**config.mk**
```make
export PLATFORM = asap7
export DESIGN_NAME = immediate_generate_pipe
export DESIGN_NICKNAME = d
export VERILOG_FILES = /design/src/rtl/imm_gen_pkg.sv /design/src/rtl/immediate_decode_comb.sv /design/src/rtl/immediate_generate_pipe.sv
export SDC_FILE = /design/constraint.sdc
export NUM_CORES = 1
export LEC_CHECK = 0
export BUFFER_PORTS_ARGS = -buffer_cell BUFx3_ASAP7_75t_R
export CAP_MARGIN = 10
export CORE_ASPECT_RATIO = 0.6
export CORE_MARGIN = 1
export CORE_UTILIZATION = 39
export CORNER = WC
export CTS_CLUSTER_DIAMETER = 10
export DETAILED_ROUTE_END_ITERATION = 8
export HOLD_SLACK_MARGIN = 8.0
export PLACE_DENSITY = 0.65
export SETUP_SLACK_MARGIN = 30.0
export SLEW_MARGIN = 30
export SYNTH_ARGS = -nofsm -noshare
export SYNTH_HDL_FRONTEND = slang
export SYNTH_HIERARCHICAL = 1
export SYNTH_MINIMUM_KEEP_SIZE = 0
export SYNTH_SLANG_ARGS = --single-unit
```
**constraint.sdc**
```tcl
# times in ps, capacitances in fF
create_clock -name CLK -period 1180 [get_ports CLK]
set_clock_uncertainty 15 [all_clocks]
set_input_delay 177 -clock CLK [delete_from_list [all_inputs] [get_ports CLK]]
set_output_delay 177 -clock CLK [all_outputs]
set_load 5 [all_outputs]
```
**src/rtl/imm_gen_pkg.sv**
```systemverilog
// Shared encodings for the ID-stage immediate generator.
// Holds the immediate-select codes, field widths and the pipe control states.
package imm_gen_pkg;

    localparam int IMM_SEL_W  = 3;
    localparam int INSTR_HI_W = 25;   // instruction[31:7]

    localparam logic [IMM_SEL_W-1:0] IMM_SEL_U  = 3'b000;
    localparam logic [IMM_SEL_W-1:0] IMM_SEL_J  = 3'b001;
    localparam logic [IMM_SEL_W-1:0] IMM_SEL_S  = 3'b010;
    localparam logic [IMM_SEL_W-1:0] IMM_SEL_B  = 3'b011;
    localparam logic [IMM_SEL_W-1:0] IMM_SEL_I  = 3'b100;
    localparam logic [IMM_SEL_W-1:0] IMM_SEL_SH = 3'b101;
    localparam logic [IMM_SEL_W-1:0] IMM_SEL_IU = 3'b110;
    localparam logic [IMM_SEL_W-1:0] IMM_SEL_Z  = 3'b111;

    // Occupancy of the output register / skid buffer pair.
    typedef enum logic [1:0] {
        ST_EMPTY = 2'b00,   // output register invalid
        ST_ONE   = 2'b01,   // output valid, skid empty
        ST_FULL  = 2'b10    // output and skid valid
    } pipe_state_e;

endpackage

```
**src/rtl/immediate_decode_comb.sv**
```systemverilog
// Purely combinational immediate extraction from instruction[31:7].
// Field positions are written in terms of the 25-bit slice: instr[k-7] is i[k].
// Optional feature: define ZICSR_IMM_EN to make select 111 return the CSR zimm;
// otherwise 111 yields zero with sel_err set.
module immediate_decode_comb
    import imm_gen_pkg::*;
#(
    parameter int XLEN = 32
) (
    input  logic [INSTR_HI_W-1:0] instr,
    input  logic [IMM_SEL_W-1:0]  sel,
    output logic [XLEN-1:0]       imm,
    output logic                  sel_err
);

    // Select and extend the immediate for the requested format.
    always_comb begin
        // NOTE: every output gets a default first so no branch can infer a latch.
        imm     = '0;
        sel_err = 1'b0;
        case (sel)
            // U: i[31:12] << 12
            IMM_SEL_U:  imm = XLEN'($signed({instr[24:5], 12'b0}));
            // J: {i[31], i[19:12], i[20], i[30:21], 0}
            IMM_SEL_J:  imm = XLEN'($signed({instr[24], instr[12:5], instr[13],
                                             instr[23:14], 1'b0}));
            // S: {i[31:25], i[11:7]}
            IMM_SEL_S:  imm = XLEN'($signed({instr[24:18], instr[4:0]}));
            // B: {i[31], i[7], i[30:25], i[11:8], 0}
            IMM_SEL_B:  imm = XLEN'($signed({instr[24], instr[0], instr[23:18],
                                             instr[4:1], 1'b0}));
            // I: i[31:20]
            IMM_SEL_I:  imm = XLEN'($signed(instr[24:13]));
            // Shift amount width follows XLEN: i[24:20] or i[25:20].
            IMM_SEL_SH: begin
                if (XLEN == 32) imm = XLEN'(instr[17:13]);
                else            imm = XLEN'(instr[18:13]);
            end
            // IU: i[31:20] zero-extended
            IMM_SEL_IU: imm = XLEN'(instr[24:13]);
            IMM_SEL_Z: begin
`ifdef ZICSR_IMM_EN
                // CSR zimm lives in the rs1 field i[19:15].
                imm = XLEN'(instr[12:8]);
`else
                sel_err = 1'b1;
`endif
            end
            default: sel_err = 1'b1;
        endcase
    end

endmodule

```
**src/rtl/immediate_generate_pipe.sv**
```systemverilog
// Registered, valid/ready immediate generator for the ID stage.
// One output register plus one skid entry: IN_READY is registered and never
// depends combinationally on OUT_READY, yet no entry is lost or duplicated.
// Optional feature: ZICSR_IMM_EN (see immediate_decode_comb) enables the CSR zimm.
module immediate_generate_pipe
    import imm_gen_pkg::*;
#(
    parameter int XLEN  = 32,
    parameter int TAG_W = 32
) (
    input  logic                  CLK,
    input  logic                  RESET,
    input  logic                  FLUSH,
    input  logic                  IN_VALID,
    output logic                  IN_READY,
    input  logic [INSTR_HI_W-1:0] IN_INSTR,
    input  logic [IMM_SEL_W-1:0]  IN_IMM_SEL,
    input  logic [TAG_W-1:0]      IN_TAG,
    output logic                  OUT_VALID,
    input  logic                  OUT_READY,
    output logic [XLEN-1:0]       OUT_IMM,
    output logic [TAG_W-1:0]      OUT_TAG,
    output logic                  OUT_SEL_ERR
);

    if (XLEN != 32 && XLEN != 64) begin : g_bad_xlen
        $error("immediate_generate_pipe: XLEN must be 32 or 64");
    end

    pipe_state_e       state;
    logic [XLEN-1:0]   dec_imm;
    logic              dec_err;
    logic [XLEN-1:0]   skid_imm;
    logic [TAG_W-1:0]  skid_tag;
    logic              skid_err;
    logic              push;
    logic              pop;
    logic              skid_load;

    immediate_decode_comb #(
        .XLEN (XLEN)
    ) u_decode (
        .instr   (IN_INSTR),
        .sel     (IN_IMM_SEL),
        .imm     (dec_imm),
        .sel_err (dec_err)
    );

    assign push      = IN_VALID && IN_READY;
    assign pop       = OUT_VALID && OUT_READY;
    // Only ONE with accept and no pop parks the new entry in the skid.
    assign skid_load = (state == ST_ONE) && push && !pop;

    // Skid payload capture; only written when an entry must be parked.
    always_ff @(posedge CLK) begin
        // NOTE: payload needs no reset; its validity is tracked by state.
        if (skid_load) begin
            skid_imm <= dec_imm;
            skid_tag <= IN_TAG;
            skid_err <= dec_err;
        end
    end

    // Occupancy control and registered output stage.
    always_ff @(posedge CLK) begin
        // NOTE: all state uses non-blocking assignments so every register
        // samples pre-edge values regardless of statement order.
        if (RESET || FLUSH) begin
            state       <= ST_EMPTY;
            OUT_VALID   <= 1'b0;
            OUT_IMM     <= '0;
            OUT_TAG     <= '0;
            OUT_SEL_ERR <= 1'b0;
            IN_READY    <= 1'b1;
        end else begin
            case (state)
                ST_EMPTY: begin
                    if (push) begin
                        OUT_VALID   <= 1'b1;
                        OUT_IMM     <= dec_imm;
                        OUT_TAG     <= IN_TAG;
                        OUT_SEL_ERR <= dec_err;
                        state       <= ST_ONE;
                    end
                end
                ST_ONE: begin
                    if (push && pop) begin
                        OUT_IMM     <= dec_imm;
                        OUT_TAG     <= IN_TAG;
                        OUT_SEL_ERR <= dec_err;
                    end else if (push) begin
                        IN_READY    <= 1'b0;
                        state       <= ST_FULL;
                    end else if (pop) begin
                        OUT_VALID   <= 1'b0;
                        state       <= ST_EMPTY;
                    end
                end
                ST_FULL: begin
                    if (pop) begin
                        OUT_IMM     <= skid_imm;
                        OUT_TAG     <= skid_tag;
                        OUT_SEL_ERR <= skid_err;
                        IN_READY    <= 1'b1;
                        state       <= ST_ONE;
                    end
                end
                default: begin
                    state       <= ST_EMPTY;
                    OUT_VALID   <= 1'b0;
                    IN_READY    <= 1'b1;
                end
            endcase
        end
    end

endmodule
```
* Word-level counts from Yosys, hierarchy flattened
Index checks and enable logic that the tools add are counted.
** Cells by class
- Equality and inequality tests :: 17
- Reductions and logical operators :: 14
- Mux-type cells :: 29
- Bitwise logic cells :: 2
** Operator list (count)
- $pmux W32 S7 :: 1
- $mux W32 :: 6
- $pmux W32 S3 :: 2
- $eq A3 B3 Y1 const B :: 4
- $ne A2 B2 Y1 const B :: 6
- $reduce_and A4 Y1 :: 3
- $mux W1 :: 11
- $mux W2 :: 5
- $pmux W1 S3 :: 3
- $eq A3 B2 Y1 const B :: 2
- $pmux W2 S3 :: 1
- $logic_and A1 B1 Y1 :: 5
- $reduce_and A5 Y1 :: 1
- $eq A3 B1 Y1 const B :: 1
- $logic_not A3 Y1 :: 1
- $ne A3 B3 Y1 const B :: 1
- $reduce_bool A3 Y1 :: 1
- $eq A2 B1 Y1 const B :: 1
- $eq A2 B2 Y1 const B :: 1
- $logic_not A2 Y1 :: 1
- $ne A2 B1 Y1 const B :: 1
- $not A1 Y1 :: 2
- $logic_not A1 Y1 :: 1
- $logic_or A1 B1 Y1 :: 1
** Word-level totals
- Flip-flop bits (word level) :: 134
- Output and inout port bits :: 67
- Logic and storage cells :: 71

* Longest topological paths before layout
Gate-level depths: netlist (run 1).
- Word-level depth :: 5
- Gate-level depth with buffers :: 9
- Mapped depth without buffers :: 6

* By module
The synthesis (run 1) kept the hierarchy.
** Modules (own cells, without submodules)
- immediate_generate_pipe :: cells each 834, area each 106.755 um^2, times used 1
- immediate_decode_comb :: cells each 74, area each 7.203 um^2, times used 1

* Worst setup path after synthesis (run 1)
No wires, ideal clock.
- Path type :: input-to-reg
- Start point :: input IN_IMM_SEL[0]
- End point :: register OUT_IMM[1]
- Arrival time :: 459.5 ps
- Slack :: 697.6 ps
- Data required time :: 1157.1 ps
- Path buffers :: 3
- Stages :: 9
- Path through :: BUFx6f INVx4 AND2x4 AO21x1 AO32x1 BUFx3 AO21x1 OA211x2 BUFx6f
** Between the ends
- Word-level cells in the longest chain between the ends :: 4
- Elaborated cells on any way between the ends :: 11
- Those cells by class :: eq/ne: 6; mux: 4; reduce/logical: 1
** Ends and longest elaborated chain
- start, declared :: line immediate_generate_pipe.sv:17 : input logic [IMM_SEL_W-1:0] IN_IMM_SEL,
- $eq A3 B3 Y1, or another cell as far along :: line immediate_decode_comb.sv:21 : case (sel)
- $pmux W32 S7 * :: line immediate_decode_comb.sv:21
- named net dec_imm[1] :: line immediate_generate_pipe.sv:31 : logic [XLEN-1:0] dec_imm;
- $mux W32 (on tied branches) :: line immediate_generate_pipe.sv:87, immediate_generate_pipe.sv:78
- $pmux W32 S3 * :: line immediate_generate_pipe.sv:76 : case (state)
- end signal, assigned :: line immediate_generate_pipe.sv:80 : OUT_IMM <= dec_imm;
- end signal, assigned :: line immediate_generate_pipe.sv:88 : OUT_IMM <= dec_imm;
- end signal, assigned :: line immediate_generate_pipe.sv:101 : OUT_IMM <= skid_imm;
- end, declared :: line immediate_generate_pipe.sv:21 : output logic [XLEN-1:0] OUT_IMM,
Mark *: on every way through the listed nets, which the timed path passes. The rest lies on a longest branch. The select of a mux whose other input is x is not followed.
A chain may end at the register's enable or synchronous reset.

* Worst setup path in the final report (run 1)
- Start point :: register state[1]
- End point :: register OUT_IMM[18]
** Between the ends
- Word-level cells in the longest chain between the ends :: 3
- Elaborated cells on any way between the ends :: 9
- Those cells by class :: eq/ne: 5; mux: 1; reduce/logical: 3
** Ends and longest elaborated chain
- start, declared :: line immediate_generate_pipe.sv:30 : pipe_state_e state;
- start signal, assigned :: line immediate_generate_pipe.sv:69 : state <= ST_EMPTY;
- start signal, assigned :: line immediate_generate_pipe.sv:83 : state <= ST_ONE;
- start signal, assigned :: line immediate_generate_pipe.sv:93 : state <= ST_FULL;
- $eq A2 B1 Y1, or another cell as far along :: line immediate_generate_pipe.sv:76
- $ne A2 B1 Y1 (no source line), or another cell as far along
- $reduce_and A4 Y1 (no source line)
Several ways; a longest one is shown, not always the timed one.

==> run_results.csv, run 1 <==
group,metric,value,unit
outcome,outcome,"completed",
critical_path,worstRegToRegCells,7,
clock_network,htree_levels,4,
clock_network,cts_tree,"built",
power_and_ir_drop,peakVddDrop,0.001960,V
synth,mappedNetlistArea,114.0,um^2
route,drtIter0Drc,298,
cells_and_area,fillers,1342,
clock_network,cts_max_path_buffers,2,
sta,whs,79.74,ps
critical_path,setup.worst_path.end_class,"register",
floorplanning,initial_utilization,39.91,%
power_and_ir_drop,power.total,0.3738,mW
sta,setup_viol_count_final,0,
worst_hold_path,holdPathEnd,"skid_tag[6]",
synth,synth_nets,973,
sta,tightest_slew,227.8,ps
floorplanning,die_x,24.07,um
power_and_ir_drop,p_leak,1619,nW
placed_design,portBuffers,131,
synth,syn_inst,908,
critical_path,critPathArrivalTime,696,ps
route,first_pass_iters,4,
floorplanning,die_area,366.8,um^2
clock_network,cts_setup_buffers,0,
sta,rsz0062_at_grt,"false",
clock_network,root_buffer,"BUFx8",
cells_and_area,area.sequential,39.10,um^2
synth,ys_seq_elements,134,
floorplanning,rows,48,
grt,grt_max_degree,90,
sta,fin_crit_sh,51.64,%
synth,avgSynthCellArea,0.1255,um^2
flow_run,maxCapViolations,0,
cells_and_area,antenna_cells,0,
floorplanning,core,285.5,um^2
critical_path,cp.required,1266,ps
cells_and_area,fin_util,42.83,%
route,vias,8431,
route,avgViaCountPerCell,8.177,
critical_path,timing.rr.start,"state[1]",
clock_network,clk_latency,114,ps
route,finalWirelength,2640,um
route,wl_m4,286,um
route,drc,0,
cells_and_area,nets,987,
route,wl_per_cell,2.561,um
grt,grt_pass1_vias,7503,
synth,ys_warn_count,33,
sta,setup_ws,570.6,ps
power_and_ir_drop,powerDensity,3057,mW/mm^2
critical_path,reg2reg_to,"OUT_IMM[18]",
cells_and_area,area_growth,7.319,%
route,m3RoutedLength,1124,um
synth,seq_area_frac_synth,34.29,%
clock_network,clock_sinks,134,
sta,clock.fmax,1641,MHz
cells_and_area,final_common_cell,"AO21x1",
route,ant_nets,0,
worst_hold_path,hp-start,"IN_TAG[6]",
clock_network,clk_pin_slew,20,ps
clock_network,numCtsBuffers,17,
worst_hold_path,hold_class,"primary input to register",
floorplanning,die_y,15.24,um
sta,maxSlewViolCount,0,
critical_path,critPathMaxFanout,67,
clock_network,cts_resized,0,
sta,slew_headroom,28.80,%
sta,final.min_clock_period,609.4,ps
cells_and_area,layout_common_cells,"157 x AO21x1, 134 x INVx1, 134 x BUFx3",
cells_and_area,drive_above_1_share,30.70,%
sta,hold_violations,0,
placed_design,dp_hpwl,1672,um
grt,grt_usage,8.675,%
worst_hold_path,whs_path_depth,2,
grt,grt.overflow.total,0,
clock_network,holdBufCountCts,0,
placed_design,gp_congestion,0.5351,
critical_path,reg2reg_slack,571,ps
placed_design,dp_slack,528.7,ps
critical_path,cp-start-kind,"register",
grt,grt_pass1_wl,3986,um
synth,netlist-cell-type-count,26,
critical_path,crit_type,"register to register",
floorplanning,io_pins,132,
sta,tns,0,ps
cells_and_area,multi_input_area,49.98,um^2
route,wl_m2,1128,um
==> where the power goes <==
part	total (mW)	switching [mW]	internal, mW
combinational	0.0753	0.0355	0.0388
sequential	0.149	0.0120	0.136
clock	0.150	0.0533	0.0965
total	0.374	0.101	0.271
==> registers in the layout, summed over array words and instances (netlist names) <==
register	flops
OUT_IMM	32
OUT_TAG	32
skid_imm	32
skid_tag	32
state	2
IN_READY	1
OUT_SEL_ERR	1
OUT_VALID	1
skid_err	1
==> synth_stat cells <==
master / instances / area, um^2
AND2x2: 9 / 0.7873
AND2x4: 4 / 0.5832
AND3x1: 69 / 6.036
AND4x1: 3 / 0.3062
AO21x1: 157 / 13.73
AO21x2: 1 / 0.1021
AO221x1: 73 / 10.64
AO32x1: 4 / 0.4666
AOI21x1: 65 / 7.582
AOI22x1: 1 / 0.1458
BUFx12f: 5 / 1.312
BUFx2: 71 / 5.176
BUFx3: 11 / 0.9623
BUFx4f: 2 / 0.2333
BUFx5: 1 / 0.1166
BUFx6f: 75 / 10.94
DFFHQNx1: 134 / 39.07
INVx1: 134 / 5.861
INVx3: 3 / 0.2187
INVx4: 1 / 0.08748
NAND2x1: 2 / 0.1750
NOR2x1: 3 / 0.2624
OA211x2: 70 / 8.165
OA21x2: 6 / 0.6124
OAI21x1: 1 / 0.1166
OR3x1: 3 / 0.2624
==> through the flow <==
| stage | instances | instance area (um^2) |
|---|---|---|
| finish | 1031 | 122.3 |
| global route | 1031 | 122.3 |
| CTS | 1021 | 120.1 |
| detailed placement | 989 | 112.4 |
| global placement | 979 | 110.3 |
| floorplan | 908 | 114.0 |
==> worst max-delay path by stage <==
stage,depth (start not counted),slack (ps),endpoint,startpoint
final,7,571,OUT_IMM[18],state[1]
after global routing,7,561,OUT_TAG[26],state[1]
after CTS,4,567,OUT_IMM[10],state[0]
after detailed placement,6,529,OUT_IMM[30],IN_VALID
after global placement,6,530,OUT_IMM[28],IN_VALID
after floorplan,9,698,OUT_IMM[1],IN_IMM_SEL[0]
==> critical path, stage by stage, from the launching register on <==
cell	delay [ps]
DFFHQNx1	107
INVx3	82
AND2x4	124
AOI22x1	39
BUFx3	61
BUFx12f	44
BUFx12f	37
OA211x2	52
==> logic make-up after synthesis <==
group | share of synthesized area [%]
compound gates | 36.48
buf+inv | 21.85
flops | 34.29
simple gates | 7.382
==> routing by layer <==
layer  global-route usage [%]  up-vias  share of wire, %
M1                          -     3141                 -
M2                      21.95     4579                43
M3                      14.78      601                43
M4                      3.313      110                11
M5                      2.589        0               3.8
M6                          0        0                 0
M7                          0        -                 0
==> final cells by class <==
cell class	instances	area share (%)
repair buffers	160	13.54
inverters	138	5.043
multi-input cells	471	40.87
well taps	96	2.289
flip-flops and latches	134	31.97
clock inverters	11	1.001
clock buffers	21	5.281
No activity file was read; power rests on OpenSTA's default activity.
==> run 2: changes to the inputs <==
--- a/config.mk
+++ b/config.mk
@@ -5,6 +5,7 @@
 export SDC_FILE = /design/constraint.sdc
 export NUM_CORES = 1
 export LEC_CHECK = 0
+export ABC_AREA = 1
 export BUFFER_PORTS_ARGS = -buffer_cell BUFx3_ASAP7_75t_R
 export CAP_MARGIN = 10
 export CORE_ASPECT_RATIO = 0.6
@@ -14,7 +15,7 @@
 export CTS_CLUSTER_DIAMETER = 10
 export DETAILED_ROUTE_END_ITERATION = 8
 export HOLD_SLACK_MARGIN = 8.0
-export PLACE_DENSITY = 0.65
+export PLACE_DENSITY = 0.66
 export SETUP_SLACK_MARGIN = 30.0
 export SLEW_MARGIN = 30
 export SYNTH_ARGS = -nofsm -noshare
==> constraint.sdc (replaced) <==
# times in ps, capacitances in fF
create_clock -name CLK -period 550 [get_ports CLK]
set_clock_uncertainty 15 [all_clocks]
set_input_delay 82.5 -clock CLK [delete_from_list [all_inputs] [get_ports CLK]]
set_output_delay 82.5 -clock CLK [all_outputs]
set_load 5 [all_outputs]
==> run 2 against run 1 <==
  * Die area rose by 13%
  * Non-clock buffer count rose by 29
  * Maximum frequency rose by 27%
  * Sequential power rose by 110%
  * Core utilization rose by 1.8 points
  * First-iteration DRC count fell by 52%
  * Sequential cell count did not move
  * Via count rose by 3.5%
  * Count of clock-buffer cells in the layout rose by 10
  * Total power rose by 130%
  * Synthesized cell count rose by 16%
==> run_results.csv, run 2 <==
group,metric,value,unit
floorplanning,die_x,25.58,um
sta,fin_crit_sh,87.20,%
critical_path,worstRegToRegCells,6,
outcome,outcome,"completed",
cells_and_area,instances_no_fill,1293,
clock_network,clock_sinks,134,
synth,synth_top_cell_by_area,"DFFHQNx1",
clock_network,clk_latency,113,ps
synth,synthTopCellsByCount,"280 x OAI21x1, 221 x INVx1, 134 x DFFHQNx1",
sta,final.min_clock_period,479.6,ps
worst_hold_path,whs_path_depth,3,
critical_path,path_cells,"INVx4 -> NOR2x2 -> OAI21x1 -> BUFx6f -> OAI21x1 -> NOR2x2",
floorplanning,initial_utilization,39.36,%
sta,hold_violations,0,
floorplanning,die_y,16.15,um
placed_design,portBuffers,131,
route,ant_nets,0,
critical_path,worst-path-stages,6,
power_and_ir_drop,seqPwrFrac,36.3,%
synth,synthArstFlopShare,0,%
synth,synth_top_area_share,30.03,%
critical_path,cp-start-kind,"register",
route,avgViaCountPerCell,6.751,
sta,setup_ws,70.42,ps
floorplanning,die_area,413.1,um^2
power_and_ir_drop,p_int,0.6054,mW
placed_design,gp_congestion,0.5503,
grt,grt_max_degree,68,
route,wl_m2,1147,um
power_and_ir_drop,power_frac_comb,23.6,%
synth,netlist-cell-type-count,29,
route,wl_per_cell,2.026,um
synth,ys_seq_elements,134,
floorplanning,rows,52,
sta,rsz0062_at_grt,"false",
route,finalWirelength,2619,um
route,m3RoutedLength,1161,um
cells_and_area,antenna_cells,0,
critical_path,timing.rr.start,"state[0]",
worst_hold_path,hp-start,"OUT_READY",
critical_path,path_delay_family,"buffers and inverters",
sta,clock.fmax,2085,MHz
flow_run,maxCapViolations,0,
critical_path,setup.worst_path.end_class,"register",
critical_path,reg2reg_to,"OUT_IMM[6]",
grt,grt_pass1_wl,4213,um
synth,mappedNetlistArea,130.1,um^2
critical_path,reg2reg_slack,70,ps
synth,ys_warn_count,33,
clock_network,numCtsBuffers,17,
cells_and_area,layout_common_cells,"280 x OAI21x1, 221 x INVx1, 137 x BUFx3",
placed_design,placed_cells,1227,
sta,tns,0,ps
power_and_ir_drop,peakVddDrop,0.002127,V
grt,grt.overflow.total,0,
cells_and_area,nets,1241,
floorplanning,core,330.6,um^2
critical_path,slowest_stage,"DFFHQNx1",
sta,slew_headroom,28.58,%
synth,syn_inst,1054,
sta,tightest_slew,228.5,ps
worst_hold_path,holdPathEnd,"OUT_VALID",
route,drc,0,
route,wl_m4,185,um
critical_path,critPathMaxFanout,60,
floorplanning,io_pins,132,
clock_network,htree_levels,4,
worst_hold_path,hold_class,"primary input to register",
critical_path,crit_type,"register to register",
power_and_ir_drop,p_clk_share,40.1,%
grt,grt_usage,8.044,%
cells_and_area,area_growth,13.48,%
synth,avgSynthCellArea,0.1234,um^2
clock_network,clk_pin_slew,19,ps
critical_path,crit_buf_inv,2,
placed_design,dp_hpwl,1811,um
synth,synth.most_common_cell,"OAI21x1",
route,top_layer,"M5",
synth,yosys-top-cells-area,"DFFHQNx1 30%, OAI21x1 25%, NOR2x2 7.5%",
synth,synth_nets,1119,
placed_design,dp_slack,84.50,ps
power_and_ir_drop,switchingPower,0.2458,mW
sta,setup_viol_count_final,0,
clock_network,cts_tree,"built",
power_and_ir_drop,p_leak,1788,nW
route,drtIter0Drc,143,
critical_path,cp.required,621,ps
cells_and_area,final_common_cell,"OAI21x1",
route,vias,8729,
power_and_ir_drop,powerDensity,5777,mW/mm^2
critical_path,critPathArrivalTime,551,ps
critical_path,cpPeakStageDelay,112,ps
grt,grt_pass1_vias,8321,
power_and_ir_drop,power.total,0.8530,mW
synth,ys.flop_type,"DFFHQNx1",
cells_and_area,drive_above_1_share,31.54,%
synth,seq_area_frac_synth,30.03,%
clock_network,cts_max_path_buffers,2,
route,first_pass_iters,3,
power_and_ir_drop,netSwitchingFraction,28.82,%
sta,maxSlewViolCount,0,
clock_network,root_buffer,"BUFx8",
run 2: cell count changes after synthesis, moves of 35 or more:
cell     before  now
OR4x1         0   65
BUFx6f       75   14
AOI21x1      65    6
AND3x1       69    0
AND2x2        9   44
NOR2x2        0   67
NAND2x1       2   67
INVx1       134  221
AO221x1      73    0
AO21x1      157    3
OA211x2      70    0
BUFx2        71   29
OAI21x1       1  280
run 2: worst min-delay path, delay by kind of cell:
family                 cells  cell delay, ps
AOI/OAI and AO/OA          2              54
buffers and inverters      1              26
run 2: layout make-up:
class	instances	area, um^2
tap	104	3.033
clock buffer	31	7.975
fill	1665	182.9
inverter	229	10.26
sequential	134	39.10
multi-input combinational	605	70.09
clock inverter	1	0.07290
timing repair buffer	189	17.12
run 2: logic make-up after synthesis:
family / count (synthesis) / synth area share (%)
buffers and inverters: 315 / 16.10
xor gates and xnor gates: 1 / 0.1233
and+or+nand+nor: 305 / 26.79
AOI/OAI and AO/OA: 299 / 26.95
DFF: 134 / 30.03
run 2: per-stage QoR:
| stage | utilization (%) | cell area (um^2) | hold slack [ps] |
|---|---|---|---|
| 2_1_floorplan | - | 130.1 | 83.35 |
| 3_3_place_gp | 41.22 | 136.3 | 85.06 |
| 3_5_place_dp | 41.33 | 136.6 | 86.03 |
| 4_1_cts | 44.47 | 147.0 | 12.04 |
| 5_1_grt | 44.67 | 147.7 | 12.68 |
| 6_report | 44.67 | 147.7 | 15.85 |
run 2: routing by layer:
layer | up-vias | global-route usage (%)
M5 | 0 | 2.773
M3 | 384 | 13.95
M7 | - | 0
M2 | 4661 | 20.16
M1 | 3566 | -
M4 | 118 | 2.727
M6 | 0 | 0
run 2: power groups by stage:
stage	clock (mW)	combinational [mW]	sequential [mW]
floorplan	0	0.178	0.313
global placement	0	0.195	0.317
detailed placement	0	0.197	0.316
CTS	0.345	0.201	0.310
global route	0.355	0.213	0.312
finish	0.342	0.201	0.310
run 2: how the worst max path moves through the flow:
stage / from / to / slack [ps]
after floorplan: IN_IMM_SEL[0] / skid_imm[24] / 175
after global placement: state[0] / OUT_TAG[5] / 87
after detailed placement: state[0] / OUT_TAG[0] / 84
after CTS: state[0] / OUT_TAG[3] / 76
after global routing: state[0] / OUT_IMM[29] / 55
final: state[0] / OUT_IMM[6] / 70
run 2: repair_timing:
item	4_1_cts	5_1_grt
hold endpoints to repair	35	0
resized for setup	0	0
hold buffers	32	0
setup buffers	0	0
==> run 3: changes to the inputs <==
--- a/config.mk
+++ b/config.mk
@@ -14,6 +14,7 @@
 export CORNER = WC
 export CTS_CLUSTER_DIAMETER = 10
 export DETAILED_ROUTE_END_ITERATION = 8
+export GPL_TIMING_DRIVEN = 0
 export HOLD_SLACK_MARGIN = 8.0
 export PLACE_DENSITY = 0.66
 export SETUP_SLACK_MARGIN = 30.0
==> run 3 against run 2 <==
  * Sequential cell count unchanged
  * Routed wire length is 4.2% higher
  * Final cell count rose by 4.6%
  * Critical path depth up 1
  * Clock power decreased by 12%
  * Worst hold slack lost 2.3 ps
  * Sequential share of layout area is 1.1 points lower
==> run_results.csv, run 3 (synthesis results as in run 2) <==
group,metric,value,unit
power_and_ir_drop,p_clk_share,36.6,%
cells_and_area,drive_above_1_share,34.70,%
cells_and_area,antenna_cells,0,
sta,clock.fmax,2365,MHz
critical_path,crit_buf_inv,3,
route,first_pass_iters,4,
route,ant_nets,0,
sta,rsz0062_at_grt,"false",
worst_hold_path,hp-start,"OUT_READY",
floorplanning,initial_utilization,39.36,%
sta,tns,0,ps
clock_network,htree_levels,4,
route,finalWirelength,2730,um
clock_network,clk_pin_slew,18,ps
grt,gr-usage-m4,2.529,%
placed_design,gp_congestion,0.5603,
grt,use_m2,21.21,%
critical_path,crit_type,"register to register",
clock_network,cts_tree,"built",
floorplanning,die_y,16.15,um
grt,grt.overflow.total,0,
clock_network,cts_setup_buffers,0,
sta,final.min_clock_period,422.8,ps
grt,grt_pass1_wl,4360,um
critical_path,critPathMaxFanout,10,
cells_and_area,layout_common_cells,"280 x OAI21x1, 221 x INVx1, 149 x BUFx3",
sta,setup_viol_count_final,0,
clock_network,cts_resized,0,
critical_path,worstSetupStartpoint,"state[0]",
floorplanning,die_area,413.1,um^2
clock_network,clk_latency,114,ps
route,wl_per_cell,2.019,um
power_and_ir_drop,powerDensity,5372,mW/mm^2
cells_and_area,nets,1300,
critical_path,cpPeakStageDelay,111,ps
grt,grt_usage,8.408,%
power_and_ir_drop,power_frac_comb,26.0,%
placed_design,portBuffers,129,
grt,grt_max_degree,17,
grt,busiest_layer,"M2",
sta,maxSlewViolCount,0,
clock_network,holdBufCountCts,33,
route,drtIter0Drc,190,
placed_design,placed_cells,1287,
cells_and_area,fin_util,46.54,%
sta,fin_crit_sh,76.88,%
power_and_ir_drop,peakVddDrop,0.001892,V
power_and_ir_drop,p_leak,1934,nW
power_and_ir_drop,switchingPower,0.2493,mW
sta,slew_headroom,53.33,%
sta,hold_violations,0,
cells_and_area,final_common_cell,"OAI21x1",
clock_network,cts_max_path_buffers,2,
worst_hold_path,hold_class,"primary input to register",
flow_run,maxCapViolations,0,
cells_and_area,area_growth,18.23,%
clock_network,root_buffer,"BUFx8",
route,avgViaCountPerCell,6.611,
critical_path,timing.rr.start,"state[0]",
power_and_ir_drop,netSwitchingFraction,30.17,%
floorplanning,core,330.6,um^2
grt,grt_util_m3,13.97,%
power_and_ir_drop,seqPwrFrac,37.4,%
floorplanning,io_pins,132,
critical_path,critPathArrivalTime,497,ps
sta,tightest_slew,149.3,ps
floorplanning,rows,52,
placed_design,dp_hpwl,2123,um
critical_path,path_cells,"INVx4 -> NOR2x2 -> OAI21x1 -> BUFx12f -> BUFx12f -> OAI21x1 -> NOR2x2",
route,vias,8938,
critical_path,cp.required,624,ps
floorplanning,die_x,25.58,um
clock_network,clock_sinks,134,
cells_and_area,instances_no_fill,1352,
critical_path,slowest_stage,"DFFHQNx1",
clock_network,numCtsBuffers,17,
outcome,outcome,"completed",
power_and_ir_drop,p_int,0.5751,mW
critical_path,cp-start-kind,"register",
critical_path,path_delay_family,"buffers and inverters",
critical_path,setup.worst_path.end_class,"register",
grt,grt_pass1_vias,8485,
route,drc,0,
[run 3: changes by cell type in the layout (fill, tap and decap cells not counted), moves of 2 or more]
cell     change
BUFx24       -2
BUFx5        -3
BUFx6f       +7
BUFx3       +12
BUFx12f     +15
BUFx16f      -2
BUFx4        +4
BUFx10       -2
INVx3        +3
BUFx2       +26
[run 3: stage by stage]
| stage | instance area (um^2) | total power, mW | setup slack (ps) | hold slack, ps |
|---|---|---|---|---|
| after global routing | 153.8 | 0.8526 | 108.5 | 9.806 |
| final | 153.8 | 0.8264 | 127.2 | 13.55 |
| after floorplan | 130.1 | 0.4908 | 175.1 | 83.35 |
| after CTS | 153.8 | 0.8326 | 121.3 | 8.872 |
| after detailed placement | 144.4 | 0.5282 | 124.9 | 85.73 |
| after global placement | 144.4 | 0.5261 | 128.8 | 84.71 |
[run 3: final timing paths]
path	to	depth (start not counted)	slack (ps)
worst max-delay path	OUT_IMM[30]	7	127
worst min-delay path	OUT_VALID	3	14
worst min register to register	skid_imm[6]	3	85
worst max register to register	OUT_IMM[30]	7	127
[run 3: layout make-up]
type | count | area [um^2]
flip-flops and latches | 134 | 39.07
fillers | 1694 | 176.7
inverters | 229 | 10.24
plain buffers | 86 | 10.72
clock inverters | 5 | 0.3937
clock buffers | 27 | 6.605
multi-input cells | 605 | 70.09
repair buffers | 162 | 13.69
well taps | 104 | 3.033
[run 3: routing by layer]
| layer | share of wire [%] | up-vias | wire, um |
|---|---|---|---|
| M1 | - | 3684 | - |
| M5 | 6.4 | 0 | 175 |
| M2 | 44 | 4746 | 1211 |
| M3 | 42 | 381 | 1138 |
| M7 | 0 | - | 0 |
| M4 | 7.5 | 127 | 205 |
| M6 | 0 | 0 | 0 |
[run 3: power by group through the flow]
stage / clock (mW) / sequential (mW) / combinational, mW
finish: 0.302 / 0.309 / 0.215
global route: 0.315 / 0.311 / 0.226
CTS: 0.307 / 0.310 / 0.216
detailed placement: 0 / 0.316 / 0.212
global placement: 0 / 0.315 / 0.211
floorplan: 0 / 0.313 / 0.178
[run 3: worst reg2reg max path: cells and delay by family (launching register included)]
kind | cells | stage delay (ps)
compound gates | 2 | 84
simple gates | 2 | 47
flops | 1 | 111
buf+inv | 3 | 143
